This design was run with modified .lib files in place of the original ASAP7 PDK's. Gate delays, capacitances and power were changed (see the excerpt below), so these are not the results of the original ASAP7. The PDK's .lef, .gds and wire RC files are unchanged.

$ cat src/rtl/full_adder_9_1.sv
// Registered single-bit full adder; the arithmetic core is a fixed netlist of
// nine 2-input NAND cells so the gate count is visible after elaboration.

module full_adder_9_1_nand2 (
  input  logic x,
  input  logic y,
  output logic z
);
  assign z = ~(x & y);
endmodule

module full_adder_9_1 #(
  parameter bit REG_IN = 1'b1
) (
  input  logic clk,
  input  logic rst_n,
  input  logic a,
  input  logic b,
  input  logic cin,
  output logic s,
  output logic cout
);

  logic core_a, core_b, core_cin;
  logic n1, n2, n3, n4, n5, n6, n7;
  logic s_core, cout_core;
  logic s_d, s_q, cout_d, cout_q;

  generate
    if (REG_IN) begin : g_in_reg
      logic a_d, a_q, b_d, b_q, cin_d, cin_q;

      always_comb begin
        a_d   = a;
        b_d   = b;
        cin_d = cin;
      end

      always_ff @(posedge clk) begin
        if (!rst_n) begin
          a_q   <= 1'b0;
          b_q   <= 1'b0;
          cin_q <= 1'b0;
        end else begin
          a_q   <= a_d;
          b_q   <= b_d;
          cin_q <= cin_d;
        end
      end

      assign core_a   = a_q;
      assign core_b   = b_q;
      assign core_cin = cin_q;
    end else begin : g_in_direct
      assign core_a   = a;
      assign core_b   = b;
      assign core_cin = cin;
    end
  endgenerate

  // n4 = a ^ b; the sum repeats the XOR pattern with cin, carry reuses n1/n5.
  full_adder_9_1_nand2 u_n1 (.x(core_a),   .y(core_b),   .z(n1));
  full_adder_9_1_nand2 u_n2 (.x(core_a),   .y(n1),       .z(n2));
  full_adder_9_1_nand2 u_n3 (.x(core_b),   .y(n1),       .z(n3));
  full_adder_9_1_nand2 u_n4 (.x(n2),       .y(n3),       .z(n4));
  full_adder_9_1_nand2 u_n5 (.x(n4),       .y(core_cin), .z(n5));
  full_adder_9_1_nand2 u_n6 (.x(n4),       .y(n5),       .z(n6));
  full_adder_9_1_nand2 u_n7 (.x(core_cin), .y(n5),       .z(n7));
  full_adder_9_1_nand2 u_n8 (.x(n6),       .y(n7),       .z(s_core));
  full_adder_9_1_nand2 u_n9 (.x(n1),       .y(n5),       .z(cout_core));

  always_comb begin
    s_d    = s_core;
    cout_d = cout_core;
  end

  always_ff @(posedge clk) begin
    if (!rst_n) begin
      s_q    <= 1'b0;
      cout_q <= 1'b0;
    end else begin
      s_q    <= s_d;
      cout_q <= cout_d;
    end
  end

  assign s    = s_q;
  assign cout = cout_q;

endmodule

$ cat config.mk
export PLATFORM = asap7
export DESIGN_NAME = full_adder_9_1
export DESIGN_NICKNAME = d
export VERILOG_FILES = /design/src/rtl/full_adder_9_1.sv
export SDC_FILE = /design/constraint.sdc
export NUM_CORES = 1
export LEC_CHECK = 0
export BC_NLDM_LIB_FILES = /design/modified/asap7sc7p5t_AO_RVT_FF_nldm_211120.lib /design/modified/asap7sc7p5t_INVBUF_RVT_FF_nldm_220122.lib /design/modified/asap7sc7p5t_OA_RVT_FF_nldm_211120.lib /design/modified/asap7sc7p5t_SIMPLE_RVT_FF_nldm_211120.lib /design/modified/asap7sc7p5t_SEQ_RVT_FF_nldm_220123.lib
export BUFFER_PORTS_ARGS = -buffer_cell BUFx2_ASAP7_75t_R
export CORE_AREA = 1 1 5.1 5.3
export CORNER = BC
export DETAILED_ROUTE_END_ITERATION = 10
export DIE_AREA = 0 0 6.1 6.3
export HOLD_SLACK_MARGIN = 5.0
export PLACE_DENSITY = 0.48
export SLEW_MARGIN = 25
export SYNTH_ARGS = -nofsm -noshare
export SYNTH_HDL_FRONTEND = slang
export SYNTH_HIERARCHICAL = 1
export SYNTH_MINIMUM_KEEP_SIZE = 0
export SYNTH_SLANG_ARGS = --single-unit
$ cat constraint.sdc
# times in ps, capacitances in fF
create_clock -name clk -period 110 [get_ports clk]
set_input_delay 5.5 -clock clk [delete_from_list [all_inputs] [get_ports clk]]
set_output_delay 5.5 -clock clk [all_outputs]
set_load 0.5 [all_outputs]
$ cat asap7_excerpts/config.mk
# From asap7/config.mk (excerpt)
# A value set with ?= is a default, which the design's own settings replace.
export DONT_USE_CELLS          = *x1p*_ASAP7* *xp*_ASAP7*
export DONT_USE_CELLS          += SDF* ICG*
export IO_PLACER_H             ?= M4
export IO_PLACER_V             ?= M5
export PLACE_DENSITY ?= 0.60
export MIN_ROUTING_LAYER       ?= M2
export MIN_CLK_ROUTING_LAYER   ?= M4
export MAX_ROUTING_LAYER       ?= M7
$ cat asap7_excerpts/tech.lef
# From asap7/lef/asap7_tech_1x_201209.lef (excerpt)
LAYER M2
  TYPE ROUTING ;
  DIRECTION HORIZONTAL ;
  WIDTH 0.018 ;
  PITCH 0.045 0.036 ;
END M2
LAYER M3
  TYPE ROUTING ;
  DIRECTION VERTICAL ;
  PITCH 0.036 ;
  WIDTH 0.018 ;
END M3
LAYER M4
  TYPE ROUTING ;
  DIRECTION HORIZONTAL ;
  PITCH 0.048 ;
  WIDTH 0.024 ;
END M4
LAYER M5
  TYPE ROUTING ;
  DIRECTION VERTICAL ;
  PITCH 0.048 ;
  WIDTH 0.024 ;
END M5
LAYER M6
  TYPE ROUTING ;
  DIRECTION HORIZONTAL ;
  PITCH 0.064 ;
  WIDTH 0.032 ;
END M6
LAYER M7
  TYPE ROUTING ;
  DIRECTION VERTICAL ;
  PITCH 0.064 ;
  WIDTH 0.032 ;
  TYPE ROUTING ;
  DIRECTION VERTICAL ;
END M7
# From asap7/lef/asap7sc7p5t_28_R_1x_220121a.lef (excerpt)
SITE asap7sc7p5t
  CLASS CORE ;
  SIZE 0.054 BY 0.270 ;
END asap7sc7p5t
$ cat asap7_excerpts/setRC.tcl
# From asap7/setRC.tcl (excerpt)
# Resistance in kohm and capacitance in fF, per um of wire. Final timing uses extracted values instead.
set_layer_rc -layer M2 -resistance 4.62311E-02 -capacitance 1.84542E-01
set_layer_rc -layer M3 -resistance 3.63251E-02 -capacitance 1.53955E-01
set_layer_rc -layer M4 -resistance 2.03083E-02 -capacitance 1.89434E-01
set_layer_rc -layer M5 -resistance 1.93005E-02 -capacitance 1.71593E-01
set_layer_rc -layer M6 -resistance 1.18619E-02 -capacitance 1.76146E-01
set_layer_rc -layer M7 -resistance 1.25311E-02 -capacitance 1.47030E-01
set_wire_rc -signal -resistance 3.23151E-02 -capacitance 1.73323E-01
set_wire_rc -clock -resistance 5.13971E-02 -capacitance 1.44549E-01
$ cat asap7_excerpts/modified/cells.lib
/* modified .lib (not the original values) */
/* An excerpt, not the whole library; the values are the modified ones that the flow read. It holds,
   for a selection of cell families, the type with the most total area after synthesis (run 1). Some
   cells of the worst setup path after synthesis (run 1) are included. Delay tables are given for
   some arcs of that path, cut to the rows and columns near its slews and loads. The other tables
   are samples, cut to their first index points. Units and nominal conditions, the same in each
   file, are given once. Everything else is left out. */
/* /design/modified/asap7sc7p5t_INVBUF_RVT_FF_nldm_220122.lib (modified) */
library (asap7sc7p5t_INVBUF_RVT_FF_nldm_211120) {
  delay_model : table_lookup;
  capacitive_load_unit (1,ff);
  leakage_power_unit : "1pW";
  time_unit : "1ps";
  voltage_unit : "1V";
  nom_voltage : 0.77;
  lu_table_template (delay_template_7x7_x1) {
    variable_1 : input_net_transition;
    variable_2 : total_output_net_capacitance;
  }
  cell (INVx1_ASAP7_75t_R) {
    area : 0.04374;
    leakage_power () {
      value : 37.5086;
    }
    pin (Y) {
      direction : output;
      function : "!A";
      max_capacitance : 46.08;
      timing () {
        related_pin : "A";
        timing_sense : negative_unate;
        timing_type : combinational;
        cell_rise (delay_template_7x7_x1) {
          index_1 ("5, 10");
          index_2 ("2.88, 5.76, 11.52");
          values ( \
            "8.31334, 14.0591, 25.5444", \
            "9.56703, 15.3427, 26.8048" \
          );
        }
      }
    }
    pin (A) {
      direction : input;
      capacitance : 0.923017;
    }
  }
}
/* /design/modified/asap7sc7p5t_SIMPLE_RVT_FF_nldm_211120.lib (modified) */
library (asap7sc7p5t_SIMPLE_RVT_FF_nldm_250407) {
  lu_table_template (delay_template_7x7) {
    variable_1 : input_net_transition;
    variable_2 : total_output_net_capacitance;
  }
  power_lut_template (power_template_7x7) {
    variable_1 : input_transition_time;
    variable_2 : total_output_net_capacitance;
  }
  cell (AND2x2_ASAP7_75t_R) {
    area : 0.08748;
    cell_leakage_power : 116.065;
    leakage_power () {
      value : 116.065;
    }
    pin (Y) {
      direction : output;
      function : "(A * B)";
      max_capacitance : 92.16;
      timing () {
        related_pin : "B";
        timing_sense : positive_unate;
        timing_type : combinational;
        cell_rise (delay_template_7x7) {
          index_1 ("5, 10");
          index_2 ("1.44, 2.88");
          values ( \
            "14.2615, 16.7227", \
            "15.6873, 18.1377" \
          );
        }
      }
      internal_power () {
        related_pin : "B";
        rise_power (power_template_7x7) {
          index_1 ("5, 10, 20");
          index_2 ("1.44, 2.88");
          values ( \
            "0.606348, 0.626596", \
            "0.597179, 0.614878", \
            "0.585641, 0.596588" \
          );
        }
      }
    }
    pin (A) {
      direction : input;
      capacitance : 0.593803;
    }
    pin (B) {
      direction : input;
      capacitance : 0.605862;
    }
  }
  cell (NAND2x2_ASAP7_75t_R) {
    area : 0.1458;
    cell_leakage_power : 97.8515;
    leakage_power () {
      value : 97.8515;
    }
    pin (Y) {
      direction : output;
      function : "(!A) + (!B)";
      max_capacitance : 92.16;
      timing () {
        related_pin : "A";
        timing_sense : negative_unate;
        timing_type : combinational;
        cell_rise (delay_template_7x7) {
          index_1 ("5, 10, 20");
          index_2 ("1.44, 2.88, 5.76, 11.52");
          values ( \
            "5.08347, 6.41511, 8.99996, 14.0822", \
            "6.17009, 7.50981, 10.1111, 15.2089", \
            "8.06863, 9.67223, 12.3862, 17.4999" \
          );
        }
      }
      timing () {
        related_pin : "B";
        timing_sense : negative_unate;
        timing_type : combinational;
        cell_rise (delay_template_7x7) {
          index_1 ("10, 20");
          index_2 ("1.44, 2.88, 5.76");
          values ( \
            "5.22916, 6.62765, 9.27399", \
            "6.7124, 8.55677, 11.4959" \
          );
        }
        cell_fall (delay_template_7x7) {
          index_1 ("10, 20, 40");
          index_2 ("1.44, 2.88, 5.76, 11.52");
          values ( \
            "4.18228, 5.40391, 7.40764, 11.2939", \
            "5.05815, 6.67115, 9.22951, 13.3177", \
            "6.04901, 8.20413, 11.6029, 16.8683" \
          );
        }
      }
      internal_power () {
        related_pin : "B";
        rise_power (power_template_7x7) {
          index_1 ("5, 10");
          index_2 ("1.44, 2.88, 5.76");
          values ( \
            "0.407149, 0.444335, 0.477352", \
            "0.371711, 0.404159, 0.442884" \
          );
        }
      }
    }
    pin (A) {
      direction : input;
      capacitance : 2.87575;
    }
    pin (B) {
      direction : input;
      capacitance : 3.04381;
    }
  }
}
/* /design/modified/asap7sc7p5t_SEQ_RVT_FF_nldm_220123.lib (modified) */
library (asap7sc7p5t_SEQ_RVT_FF_nldm_220123) {
  lu_table_template (delay_template_7x7) {
    variable_1 : input_net_transition;
    variable_2 : total_output_net_capacitance;
  }
  power_lut_template (passive_power_template_7x1) {
    variable_1 : input_transition_time;
  }
  cell (DFFHQNx1_ASAP7_75t_R) {
    area : 0.2916;
    leakage_power () {
      value : 192.893;
    }
    pin (QN) {
      direction : output;
      function : "IQN";
      max_capacitance : 46.08;
      timing () {
        related_pin : "CLK";
        timing_sense : non_unate;
        timing_type : rising_edge;
        cell_fall (delay_template_7x7) {
          index_1 ("5, 10");
          index_2 ("0.72, 1.44");
          values ( \
            "19.977, 22.1892", \
            "20.9225, 23.1366" \
          );
        }
      }
    }
    pin (CLK) {
      direction : input;
      capacitance : 0.52201;
      internal_power () {
        when : "(!D * !QN)";
        fall_power (passive_power_template_7x1) {
          index_1 ("5, 10, 20");
          values ( \
            "0.627747, 0.62268, 0.61817" \
          );
        }
      }
    }
    pin (D) {
      direction : input;
      capacitance : 0.62135;
    }
    ff (IQN,IQNN) {
      clocked_on : "CLK";
      next_state : "!D";
    }
  }
}
# results with the modified .lib
---- Word-level counts from Yosys, hierarchy flattened ----
Index checks and enable logic that the tools add are counted.
Widths: inputs -> output; s select.
word-level totals
  flip-flop bits (word level) ............. 5
  output and inout bits ................... 2
cells by class
  bitwise logic cells ..................... 18
operators by type and width
  cell         number
  $and 1x1->1  9
  $not 1->1    9

---- Depth between registers and ports, before layout ----
Gate-level depths: netlist (run 1).
  depth after elaboration ................. 12
  depth in mapped cells ................... 8
  depth with buffers taken out ............ 8

---- Hierarchy ----
The synthesis (run 1) kept the hierarchy.
by module, submodules not included
  module                cells an instance  instances  area each (um2)
  full_adder_9_1        15                 1          2.114
  full_adder_9_1_nand2  1                  9          0.146

---- Worst setup path before layout (run 1) ----
Ideal clock, no wire load.
  path type ............................... register -> register
  start ................................... reg g_in_reg.b_q (netlist: core_b)
  end ..................................... reg s_q (netlist: s)
  arrival time ............................ 101.4 ps
  path slack .............................. -0.7 ps
  required time ........................... 100.7 ps
  path buffers ............................ 0
  cell stages (with the launch flop) ...... 9
  library setup time ...................... 9.3 ps
  path through ............................ DFFHQNx1 -> INVx1 -> NAND2x2 -> NAND2x2 -> NAND2x2 -> NAND2x2 -> NAND2x2 -> NAND2x2 -> AND2x2
between the ends
  cells in the longest elaborated chain, start to end .. 12
ends and longest elaborated chain
  what                    line  source
  start, declared         31    logic a_d, a_q, b_d, b_q, cin_d, cin_q;
  start signal, assigned  42    b_q <= 1'b0;
  start signal, assigned  46    b_q <= b_d;
  $and 1x1->1             9     assign z = ~(x & y);
  $not 1->1               9
  net n1                  25    logic n1, n2, n3, n4, n5, n6, n7;
  $and 1x1->1             9
  $not 1->1               9
  net n3                  25
  $and 1x1->1             9
  $not 1->1               9
  net n4                  25
  (+1 left out)           --
  $not 1->1               9
  net n5                  25
  $and 1x1->1             9
  $not 1->1               9
  net n6                  25
  $and 1x1->1             9
  $not 1->1               9
  net s_core              26    logic s_core, cout_core;
  end signal, assigned    79    s_q <= 1'b0;
  end signal, assigned    82    s_q <= s_d;
  end, declared           27    logic s_d, s_q, cout_d, cout_q;
The timed path passes the listed nets, and every way through them passes these cells.
A chain may end at the register's enable or synchronous reset.

---- Worst setup path after layout (run 1) ----
Ends and elaborated chain as after synthesis.

---- The excerpt's cells in the synthesized netlist (run 1) ----
instances and area
  cell       number  area of all instances (um2)
  DFFHQNx1   5       1.458
  NAND2x2    9       1.312
  AND2x2     5       0.437
  INVx1      5       0.219
  all cells  24      3.426

---- Worst setup path after synthesis (run 1), arc by arc ----
Ideal clock, no wire load.
start of the path
  path type ............................... register -> register
  launch clock arrival .................... 0.0 ps
arcs
  cell      pins       edges         slew at the input (ps)  load (fF)  arc delay (ps)  arrival at the output (ps)
  DFFHQNx1  CLK -> QN  rise -> fall  0.0                     0.92       19.7            19.7
  INVx1     A -> Y     fall -> rise  8.8                     5.91       15.3            35.0
  NAND2x2   B -> Y     rise -> fall  27.9                    8.88       12.6            47.6
  NAND2x2   B -> Y     fall -> rise  17.8                    3.04       8.3             55.9
  NAND2x2   B -> Y     rise -> fall  11.6                    5.58       7.6             63.5
  NAND2x2   A -> Y     fall -> rise  10.8                    9.12       13.3            76.7
  NAND2x2   B -> Y     rise -> fall  21.5                    2.79       6.7             83.4
  NAND2x2   A -> Y     fall -> rise  8.6                     0.60       5.1             88.5
  AND2x2    B -> Y     rise -> rise  5.0                     0.62       12.9            101.4
end of the path
  arrival time ............................ 101.4 ps
  required time ........................... 100.7 ps
  path slack .............................. -0.7 ps

# results with the modified .lib
==> summary.txt, run 1 <==
STA
  • RSZ-0062 raised after global routing: no
  • Setup-failing EPs final: 0
  • Measured slew at the worst slew-check pin: ~30 ps
  • Hold Slack: 12.94 ps
  • TNS Setup: 0 ps
  • Skew final: between 0.5 and 0.6 ps
  • Slew Limit Fails: 0
  • F_max: between 9000 and 10000 MHz
  • Final Critical Period: roughly 110 ps
  • Worst rel slew slack: 90.63%
  • Final Hold Vio Count: 0
  • Crit share post-route: a little over nine tenths

Final layout
  • FILL cells: 95
  • Inserted Diodes: 0
  • Design Area, Final: approximately 5.8 µm²
  • Share of layout cells above drive strength 1: 79.07%
  • Final Instance Count excl. Fillers: 73
  • Layout area overhead: 68.95%
  • Final Net Count: slightly below 50

Critical path
  • Critical Path Source Type: flop
  • Most common cell on crit path: NAND2x2
  • Worst setup path category: flop to flop
  • CP Data Required Time: around 120 ps
  • Worst path cell trace: INVx2 -> NAND2x2 -> NAND2x2 -> NAND2x2 -> NAND2x2 -> NAND2x2 -> NAND2x2 -> AND2x2
  • Slowest-stage cell, CP: DFFHQNx1
  • Worst path max stage delay: about 23 ps
  • CP Capture Type: flop
  • Crit path DAT: 119 ps
  • Critical Path Fanout Max: 3
  • Worst reg2reg setup slack: 5 ps

Detailed routing
  • Vias per inst: 3.027
  • DRC violations left: 0
  • Initial DRC count: 1
  • M3 WL: around 25 µm
  • Vias: about 220
  • Routed M2 length: between 10 and 15 µm
  • Post-DRT Antenna Nets: 0
  • Wirelength per Cell: 0.6712 µm
  • Routed WL: about 49 µm
  • Detailed Routing Iterations Pass 1: 2
  • Wire length on M4: approximately 9 µm

GRT
  • Total Routing Usage GR: 2.058%
  • Vias in the first global route: between 200 and 250
  • First-pass GRT wire length: 86 µm
  • GR peak layer: M3
  • Grt M4 use: 2.752%
  • Global route overflow: 0
  • M3 Use GR: under 10%
  • Largest net degree at the start of global routing: 6
  • Grt M2 use: under 10%

Floorplan
  • Die W: about 6.1 µm
  • Core area: roughly 16 µm²
  • Die area: 38.43 µm²
  • Initial Utilization: around a fifth
  • # IOs: 7
  • Die Ht: approximately 6.3 µm
  • Core Rows: 15

Synthesis
  • Synth Instances: 24
  • Post-Syn Area per Cell: between 0.1 and 0.15 µm²
  • Share of the synthesized area in the top cell type: a little over two fifths
  • XOR/XNOR Fraction of Synth Area: 0%
  • Seq cells post-synth: 5
  • Synth cell count leaders: NAND2x2 (9), AND2x2 (5), DFFHQNx1 (5), INVx1 (5)
  • Yosys warnings: just over 40
  • Simple-Gate Fraction of Synth Area: ~50%
  • FFs w/ async S/R, synth: 0%
  • Netlist cell types: 4
  • Count leader, synth: NAND2x2
  • Register area share after synthesis: a little over two fifths
  • Synth area leader: DFFHQNx1
  • Area contributors post-synth: DFFHQNx1 (43%), NAND2x2 (38%), AND2x2 (13%), INVx1 (6.4%)
  • Prevailing post-synth register cell: DFFHQNx1
  • Synth Cell Area: around 3.4 µm²
  • Compound-cell area share of the yosys netlist: 0%
  • Largest family of logic cells by synthesized area: simple AND/OR/NAND/NOR gates
  • Syn Nets: 29
  • Adder-cell share of the synthesized area: 0%

Place
  • # placed instances: between 60 and 70
  • HPWL reported at the end of detailed placement: approximately 35 µm
  • Placed Area: 4.986 µm²
  • Port bufs: 6
  • GPL Wtd Cong: approximately 0.49

Clock tree
  • # clock sinks: 5
  • Worst-Skew Late Latency: a little over 20 ps
  • Post-CTS setup buffer count: 0
  • Clock transition at path regs: just over 7 ps
  • Htree depth: 1
  • Number of buffers created by CTS: 3
  • Max clock buf depth: 2
  • Root buf cell: BUFx2
  • CTS tree: built

Flow run
  • Max cap viols: 0

Status
  • Outcome: finished clean

Hold path
  • Hold Path Class: primary input to flop

Pwr
  • Power density cells: about 30000 nW/µm²
  • Lkg Pwr: 3.314 nW
  • Worst vdd ir: around 3.6 mV
## cells in the final DEF, fill, tap and decap left out
| master | count |
|---|---|
| AND2x2 | 5 |
| INVx2 | 1 |
| DFFHQNx1 | 5 |
| BUFx2 | 17 |
| BUFx3 | 1 |
| INVx1 | 4 |
| NAND2x2 | 9 |
| BUFx6f | 1 |
## report_power, final
part | total [mW] | switching, mW | internal [mW]
sequential | 0.0642 | 0.00162 | 0.0625
clock | 0.0704 | 0.0301 | 0.0402
combinational | 0.0397 | 0.0214 | 0.0183
## stage by stage
stage	setup slack [ps]	utilization [%]	total power, mW
after global placement	4.293	30.40	0.09961
after CTS	5.136	35.29	0.1750
final	4.867	35.29	0.1742
after detailed placement	3.310	30.40	0.1001
after global routing	2.036	35.29	0.1803
after floorplan	1.436	-	0.09007
## repair_timing
action | CTS | global route
hold buffers | 7 | 0
gates resized for setup | 0 | 0
endpoints found under the hold margin | 5 | 0
## layer usage
metal / part of all wire (%) / vias up
M1: - / 104
M2: 22 / 102
M3: 51 / 10
M4: 18 / 5
M5: 4.1 / 0
M6: 0 / 0
M7: 0 / -
## final timing paths
path	start	to	depth (start not counted)
worst max-delay path	core_b	s	8
worst min-delay path	rst_n	cout	3
worst max register to register	core_b	s	8
worst min register to register	core_cin	s	4
## critical path: cells and delay by family (launching register included)
kind,cells,cell delay [ps]
buffers and inverters,1,10
and+or+nand+nor,7,63
DFF,1,23
## cell type report
| cell class | instances | area, µm² | share of cell area [%] |
|---|---|---|---|
| timing repair buffer | 15 | 1.181 | 20.40 |
| tap | 30 | 0.8748 | 15.11 |
| sequential | 5 | 1.458 | 25.19 |
| multi-input combinational | 14 | 1.750 | 30.23 |
| inverter | 5 | 0.2333 | 4.030 |
| clock buffer | 4 | 0.2916 | 5.038 |
## cell families after synthesis
| group | Yosys count |
|---|---|
| buffers and inverters | 5 |
| flip-flops | 5 |
| AND/OR/NAND/NOR | 14 |
## registers in the layout, summed over array words and instances (netlist names)
signal    count
s             1
core_a        1
cout          1
core_b        1
core_cin      1
No activity file was read; power rests on OpenSTA's default activity.
==> inputs of run 2 (changes only) <==
--- a/config.mk
+++ b/config.mk
@@ -12,10 +12,8 @@
 export DETAILED_ROUTE_END_ITERATION = 10
 export DIE_AREA = 0 0 6.1 6.3
 export HOLD_SLACK_MARGIN = 5.0
-export PLACE_DENSITY = 0.48
+export PLACE_DENSITY = 0.41
 export SLEW_MARGIN = 25
 export SYNTH_ARGS = -nofsm -noshare
 export SYNTH_HDL_FRONTEND = slang
-export SYNTH_HIERARCHICAL = 1
-export SYNTH_MINIMUM_KEEP_SIZE = 0
 export SYNTH_SLANG_ARGS = --single-unit
# results with the modified .lib
==> run 2 against run 1 <==
Via count decreased by 24%. Global-route usage fell by 0.17 points. Synthesized cell count is 25% lower. Core utilization down 7.7 points. Critical path depth down 4. Clock power shrank 1%. Die area unchanged. Wire length fell by 27%. Fmax rose by 29%. Critical path type unchanged.
==> summary.txt, run 2 <==
Floorplan
  • Core area: 16.40 µm² (unchanged)
  • Initial Utilization: 14.67% (was 20.89%)
  • Die area: 38.43 µm² (unchanged)
  • Die Ht: 6.300 µm (unchanged)
  • Core Rows: 15 (unchanged)
  • Die W: 6.100 µm (unchanged)
  • # IOs: 7 (unchanged)

Synthesis
  • Syn Nets: 24 (was 29)
  • FFs w/ async S/R, synth: 0% (unchanged)
  • Area contributors post-synth: DFFHQNx1 (61%), AND2x2 (18%), INVx1 (13%), FAx1 (8.5%) (was DFFHQNx1 (43%), NAND2x2 (38%), AND2x2 (13%), INVx1 (6.4%))
  • Synth cell count leaders: INVx1 (7), AND2x2 (5), DFFHQNx1 (5), FAx1 (1) (was NAND2x2 (9), AND2x2 (5), DFFHQNx1 (5), INVx1 (5))
  • Count leader, synth: INVx1 (was NAND2x2)
  • Share of the synthesized area in the top cell type: 60.61% (was 42.55%)
  • Seq cells post-synth: 5 (unchanged)
  • Netlist cell types: 4 (unchanged)
  • Post-Syn Area per Cell: 0.1337 µm² (was 0.1428 µm²)
  • Register area share after synthesis: 60.61% (was 42.55%)
  • Synth area leader: DFFHQNx1 (unchanged)
  • Prevailing post-synth register cell: DFFHQNx1 (unchanged)
  • Yosys warnings: 1 (was 41)
  • Synth Cell Area: 2.406 µm² (was 3.426 µm²)
  • Synth Instances: 18 (was 24)

Critical path
  • Worst reg2reg setup slack: 28 ps (was 5 ps)
  • Critical Path Fanout Max: 1 (was 3)
  • Crit path DAT: 96 ps (was 119 ps)
  • Critical Path Source Type: flop (unchanged)
  • Worst Path Buf+Inv: 2 (was 1)
  • Worst path max stage delay: 25 ps (was 23 ps)
  • R2r startpoint: core_b (unchanged)
  • CP Capture Type: flop (unchanged)
  • Worst path cell trace: INVx1 -> FAx1 -> INVx1 -> AND2x2 (was INVx2 -> NAND2x2 -> NAND2x2 -> NAND2x2 -> NAND2x2 -> NAND2x2 -> NAND2x2 -> AND2x2)
  • Slowest-stage cell, CP: FAx1 (was DFFHQNx1)
  • CP Data Required Time: 124 ps (about the same)
  • Most common cell on crit path: INVx1 (was NAND2x2)
  • Crit path from: core_b (unchanged)
  • Cell depth of the worst setup path: 4 (was 8)
  • Worst setup path category: flop to flop (unchanged)
  • Crit-path leading delay family: adder cells (was simple AND/OR/NAND/NOR gates)
  • Reg2Reg Depth: 4 (was 8)
  • R2r endpoint: s (unchanged)
  • Worst setup endpoint: s (unchanged)

Detailed routing
  • Wirelength per Cell: 0.5538 µm (was 0.6712 µm)
  • Post-DRT Antenna Nets: 0 (unchanged)
  • Routed WL: 36 µm (was 49 µm)
  • Detailed Routing Iterations Pass 1: 2 (unchanged)
  • Vias per inst: 2.569 (was 3.027)
  • Initial DRC count: 8 (was 1)
  • Vias: 167 (was 221)
  • DRC violations left: 0 (unchanged)

Clock tree
  • # clock sinks: 5 (unchanged)
  • Worst-Skew Late Latency: 20 ps (about the same)
  • CTS tree: built (unchanged)
  • Max clock buf depth: 2 (unchanged)
  • Root buf cell: BUFx2 (unchanged)
  • Number of buffers created by CTS: 3 (unchanged)
  • Clock transition at path regs: 7 ps (about the same)
  • Htree depth: 1 (unchanged)

Final layout
  • Commonest non-fill, non-tap cell in the layout: BUFx2 (unchanged)
  • Inserted Diodes: 0 (unchanged)
  • Layout area overhead: 87.86% (was 68.95%)
  • Area occupied by multi-input gates: 0.6415 µm² (was 1.750 µm²)
  • Share of layout cells above drive strength 1: 62.86% (was 79.07%)
  • Final Instance Count excl. Fillers: 65 (was 73)
  • FILL cells: 88 (was 95)
  • Most frequent cells in the layout: BUFx2 (17), INVx1 (7), AND2x2 (5), DFFHQNx1 (5), FAx1 (1) (was BUFx2 (17), NAND2x2 (9), AND2x2 (5), DFFHQNx1 (5), INVx1 (4))
  • Final Net Count: 42 (was 49)
  • Register area: 1.458 µm² (unchanged)

GRT
  • First-pass GRT wire length: 72 µm (was 86 µm)
  • Total Routing Usage GR: 1.886% (was 2.058%)
  • Largest net degree at the start of global routing: 6 (unchanged)
  • Vias in the first global route: 185 (was 241)
  • Global route overflow: 0 (unchanged)

Flow run
  • Max cap viols: 0 (unchanged)

Hold path
  • Hold Path Class: primary input to flop (unchanged)

Pwr
  • Lkg Pwr: 2.454 nW (was 3.314 nW)
  • Comb pwr share: 13.9% (was 22.8%)
  • Int Power: 0.1159 mW (was 0.1211 mW)
  • Worst vdd ir: 5.824 mV (was 3.621 mV)
  • Share of power burned in registers: 41.4% (was 36.8%)
  • Switching pwr: 0.03990 mW (was 0.05314 mW)
  • Power density cells: 34470 nW/µm² (was 30100 nW/µm²)
  • Total power draw: 0.1558 mW (was 0.1742 mW)
  • Clock share of power: 44.6% (was 40.4%)
  • Sw Ratio: 25.61% (was 30.51%)

STA
  • Skew final: 0.4757 ps (was 0.5236 ps)
  • Final Hold Vio Count: 0 (unchanged)
  • Measured slew at the worst slew-check pin: 22.25 ps (was 29.98 ps)
  • F_max: 12250 MHz (was 9512 MHz)
  • Final Critical Period: 81.61 ps (was 105.1 ps)
  • TNS Setup: 0 ps (unchanged)
  • Worst rel slew slack: 93.05% (was 90.63%)
  • Crit share post-route: 74.19% (was 95.58%)
  • Setup-failing EPs final: 0 (unchanged)
  • RSZ-0062 raised after global routing: no (unchanged)
  • Slew Limit Fails: 0 (unchanged)

Place
  • GPL Wtd Cong: 0.4842 (was 0.4857)
  • # placed instances: 54 (was 62)
  • Port bufs: 6 (unchanged)

Status
  • Outcome: finished clean (unchanged)
[run 2: cell count changes after synthesis, sizes merged]
cell / delta
NAND2: -9
INV: +2
FA: +1
[run 2: worst register-to-register path: cells and delay by family, from the launching register on]
kind	cells	stage delay, ps
adder cells (fa/ha/maj)	1	25
flip-flops	1	21
buffers and inverters	2	16
AND/OR/NAND/NOR	1	14
[run 2: per-layer routing]
| layer | global-route usage (%) | up-vias | wire length (µm) |
|---|---|---|---|
| M2 | 1.850 | 75 | 7 |
| M7 | 0 | - | 0 |
| M6 | 0 | 0 | 0 |
| M5 | 0.9793 | 0 | 0 |
| M3 | 2.766 | 12 | 15 |
| M1 | - | 78 | - |
| M4 | 4.243 | 2 | 12 |
[run 2: layout make-up]
cell class | count | share of cell area [%]
sequential | 5 | 32.26
timing repair buffer | 13 | 20.97
tap | 30 | 19.35
multi-input combinational | 6 | 14.19
inverter | 7 | 6.774
clock buffer | 4 | 6.452
[run 2: stage by stage]
| step | utilization, % | worst slack (ps) | hold WS [ps] | area [µm²] |
|---|---|---|---|---|
| floorplan | - | 28.40 | 10.75 | 2.406 |
| global placement | 22.67 | 27.65 | 19.83 | 3.718 |
| detailed placement | 22.67 | 25.73 | 20.13 | 3.718 |
| CTS | 27.56 | 28.02 | 11.18 | 4.520 |
| global route | 27.56 | 25.11 | 11.30 | 4.520 |
| finish | 27.56 | 28.39 | 11.50 | 4.520 |
[run 2: power by group through the flow]
stage / Sequential (mW) / Clock (mW) / Combinational, mW
3_5_place_dp: 0.0656 / 0 / 0.0171
3_3_place_gp: 0.0656 / 0 / 0.0165
2_1_floorplan: 0.0655 / 0 / 0.0110
4_1_cts: 0.0645 / 0.0703 / 0.0219
6_report: 0.0645 / 0.0696 / 0.0217
5_1_grt: 0.0646 / 0.0750 / 0.0232
[run 2: kinds of logic after synthesis]
group	synth area share [%]
adders and majority gates	8.485
buffers and inverters	12.73
DFF	60.61
and+or+nand+nor	18.18
[run 2: worst min path at each step]
stage / start / to / cells past startpoint
2_1_floorplan: a / core_a / 1
4_1_cts: rst_n / cout / 3
3_3_place_gp: b / core_b / 2
3_5_place_dp: a / core_a / 2
6_report: rst_n / cout / 3
5_1_grt: rst_n / cout / 3
[run 2: what timing repair did]
item,CTS,global route
resized for setup,0,0
hold buffers,7,0
setup buffers,0,0
hold endpoints to repair,5,0
==> inputs of run 3 (changes only) <==
==> constraint.sdc (replaced) <==
# times in ps, capacitances in fF
create_clock -name clk -period 80 [get_ports clk]
set_input_delay 4 -clock clk [delete_from_list [all_inputs] [get_ports clk]]
set_output_delay 4 -clock clk [all_outputs]
set_load 0.5 [all_outputs]
# results with the modified .lib
==> run 3 against run 2 <==
Wire length fell by 5.6%. Die area did not move. Combinational power rose by 37%. Sequential power rose by 39%. Clock skew rose by 0.23 ps.
==> summary.txt, run 3 (same netlist as run 2, synthesis figures left out) <==
Clock tree
  • Max clock buf depth: 2 (unchanged)
  • Root buf cell: BUFx2 (unchanged)
  • CTS tree: built (unchanged)
  • Htree depth: 1 (unchanged)
  • Worst-Skew Late Latency: 20 ps (about the same)
  • Number of buffers created by CTS: 3 (unchanged)
  • Post-CTS setup buffer count: 0 (unchanged)
  • Clock transition at path regs: 7 ps (about the same)
  • # clock sinks: 5 (unchanged)

Place
  • Port bufs: 6 (unchanged)
  • GPL Wtd Cong: 0.4849 (was 0.4842)
  • Worst slack, placed: -3.352 ps (was 25.73 ps)

Detailed routing
  • Vias per inst: 2.554 (was 2.569)
  • Detailed Routing Iterations Pass 1: 4 (was 2)
  • M3 WL: 16 µm (was 15 µm)
  • Post-DRT Antenna Nets: 0 (unchanged)
  • Wirelength per Cell: 0.5231 µm (was 0.5538 µm)
  • Initial DRC count: 2 (was 8)
  • Routed M2 length: 5 µm (was 7 µm)
  • Vias: 166 (was 167)
  • Routed WL: 34 µm (was 36 µm)
  • DRC violations left: 0 (unchanged)
  • Wire length on M4: 11 µm (was 12 µm)

Floorplan
  • Core area: 16.40 µm² (unchanged)
  • Initial Utilization: 14.67% (unchanged)
  • Core Rows: 15 (unchanged)
  • Die W: 6.100 µm (unchanged)
  • Die area: 38.43 µm² (unchanged)
  • # IOs: 7 (unchanged)
  • Die Ht: 6.300 µm (unchanged)

GRT
  • Largest net degree at the start of global routing: 5 (was 6)
  • First-pass GRT wire length: 67 µm (was 72 µm)
  • Global route overflow: 0 (unchanged)
  • Total Routing Usage GR: 1.731% (was 1.886%)
  • Vias in the first global route: 206 (was 185)

STA
  • Measured slew at the worst slew-check pin: 21.62 ps (was 22.25 ps)
  • RSZ-0062 raised after global routing: yes (was no)
  • Final Critical Period: 79.92 ps (was 81.61 ps)
  • Skew final: 0.7097 ps (was 0.4757 ps)
  • F_max: 12510 MHz (was 12250 MHz)
  • Final Hold Vio Count: 0 (unchanged)
  • Post-route setup slack: 0.08425 ps (was 28.39 ps)
  • TNS Setup: 0 ps (unchanged)
  • Worst rel slew slack: 93.24% (was 93.05%)
  • Slew Limit Fails: 0 (unchanged)
  • Setup-failing EPs final: 0 (unchanged)
  • Crit share post-route: 99.89% (was 74.19%)

Final layout
  • Inserted Diodes: 0 (unchanged)
  • Commonest non-fill, non-tap cell in the layout: BUFx2 (unchanged)
  • Share of layout cells above drive strength 1: 68.57% (was 62.86%)
  • Most frequent cells in the layout: BUFx2 (17), INVx1 (5), AND2x2 (5), DFFHQNx1 (5), INVx2 (2) (was BUFx2 (17), INVx1 (7), AND2x2 (5), DFFHQNx1 (5), FAx1 (1))
  • Final Net Count: 42 (unchanged)
  • Layout area overhead: 89.07% (was 87.86%)

Critical path
  • Crit path DAT: 94 ps (was 96 ps)
  • Critical Path Fanout Max: 1 (unchanged)
  • CP Data Required Time: 94 ps (was 124 ps)
  • Critical Path Source Type: flop (unchanged)
  • CP Capture Type: flop (unchanged)
  • Worst setup path category: flop to flop (unchanged)

Flow run
  • Max cap viols: 0 (unchanged)

Hold path
  • Hold Path Class: primary input to flop (unchanged)

Pwr
  • Worst vdd ir: 7.872 mV (was 5.824 mV)
  • Lkg Pwr: 2.486 nW (was 2.454 nW)
  • Power density cells: 47160 nW/µm² (was 34470 nW/µm²)

Status
  • Outcome: finished clean (unchanged)
run 3: cell count changes in the layout (fill, tap and decap cells not counted):
cell	change
INVx1	-2
INVx2	+2
run 3: metrics by stage:
stage,hold slack [ps],cell area [µm²],total power [mW],std cells,util [%]
floorplan,9.253,2.420,0.1056,18,-
global placement,18.33,3.732,0.1133,54,22.76
detailed placement,18.56,3.732,0.1138,54,22.76
CTS,9.511,4.549,0.2148,65,27.73
global route,9.430,4.549,0.2233,65,27.73
finish,9.557,4.549,0.2145,65,27.73
run 3: path summary, 6_finish.rpt:
path	start	endpoint	slack [ps]	cells after the start
hold reg to reg	core_cin	s	47	4
hold / removal	rst_n	core_cin	10	3
setup / recovery	core_b	s	0.08	4
setup reg to reg	core_b	s	0.08	4
run 3: worst max-delay path: stages, from the launching register on:
cell and delay, ps:
DFFHQNx1 23, INVx2 7, FAx1 23, INVx1 6
AND2x2 13
run 3: what timing repair did:
| item | 4_1_cts | 5_1_grt |
|---|---|---|
| hold endpoints to repair | 5 | 0 |
| gates resized for setup | 1 | 0 |
| hold buffers | 7 | 0 |
| endpoints found under the setup margin | 1 | 1 |
| pin swaps | 1 | 0 |
run 3: per-layer routing:
| metal | GRT usage [%] | vias to the layer above | part of all wire [%] |
|---|---|---|---|
| M1 | - | 78 | - |
| M2 | 1.127 | 73 | 15 |
| M3 | 2.929 | 10 | 47 |
| M4 | 3.555 | 5 | 32 |
| M5 | 1.306 | 0 | 2.9 |
| M6 | 0 | 0 | 0 |
| M7 | 0 | - | 0 |
run 3: power breakdown:
part           switching, mW  leakage, nW  total, mW  internal, mW
sequential           0.00267         1.03     0.0894        0.0868
clock                 0.0400        0.143     0.0953        0.0553
combinational         0.0123         1.32     0.0298        0.0175
total                 0.0550         2.49      0.215         0.160
run 3: area by class of cell:
class,instances,area (µm²)
inverters,7,0.3353
multi-input cells,6,0.6415
flip-flops and latches,5,1.458
well taps,30,0.8748
repair buffers,13,0.9477
fillers,86,11.85
clock buffers,4,0.2916
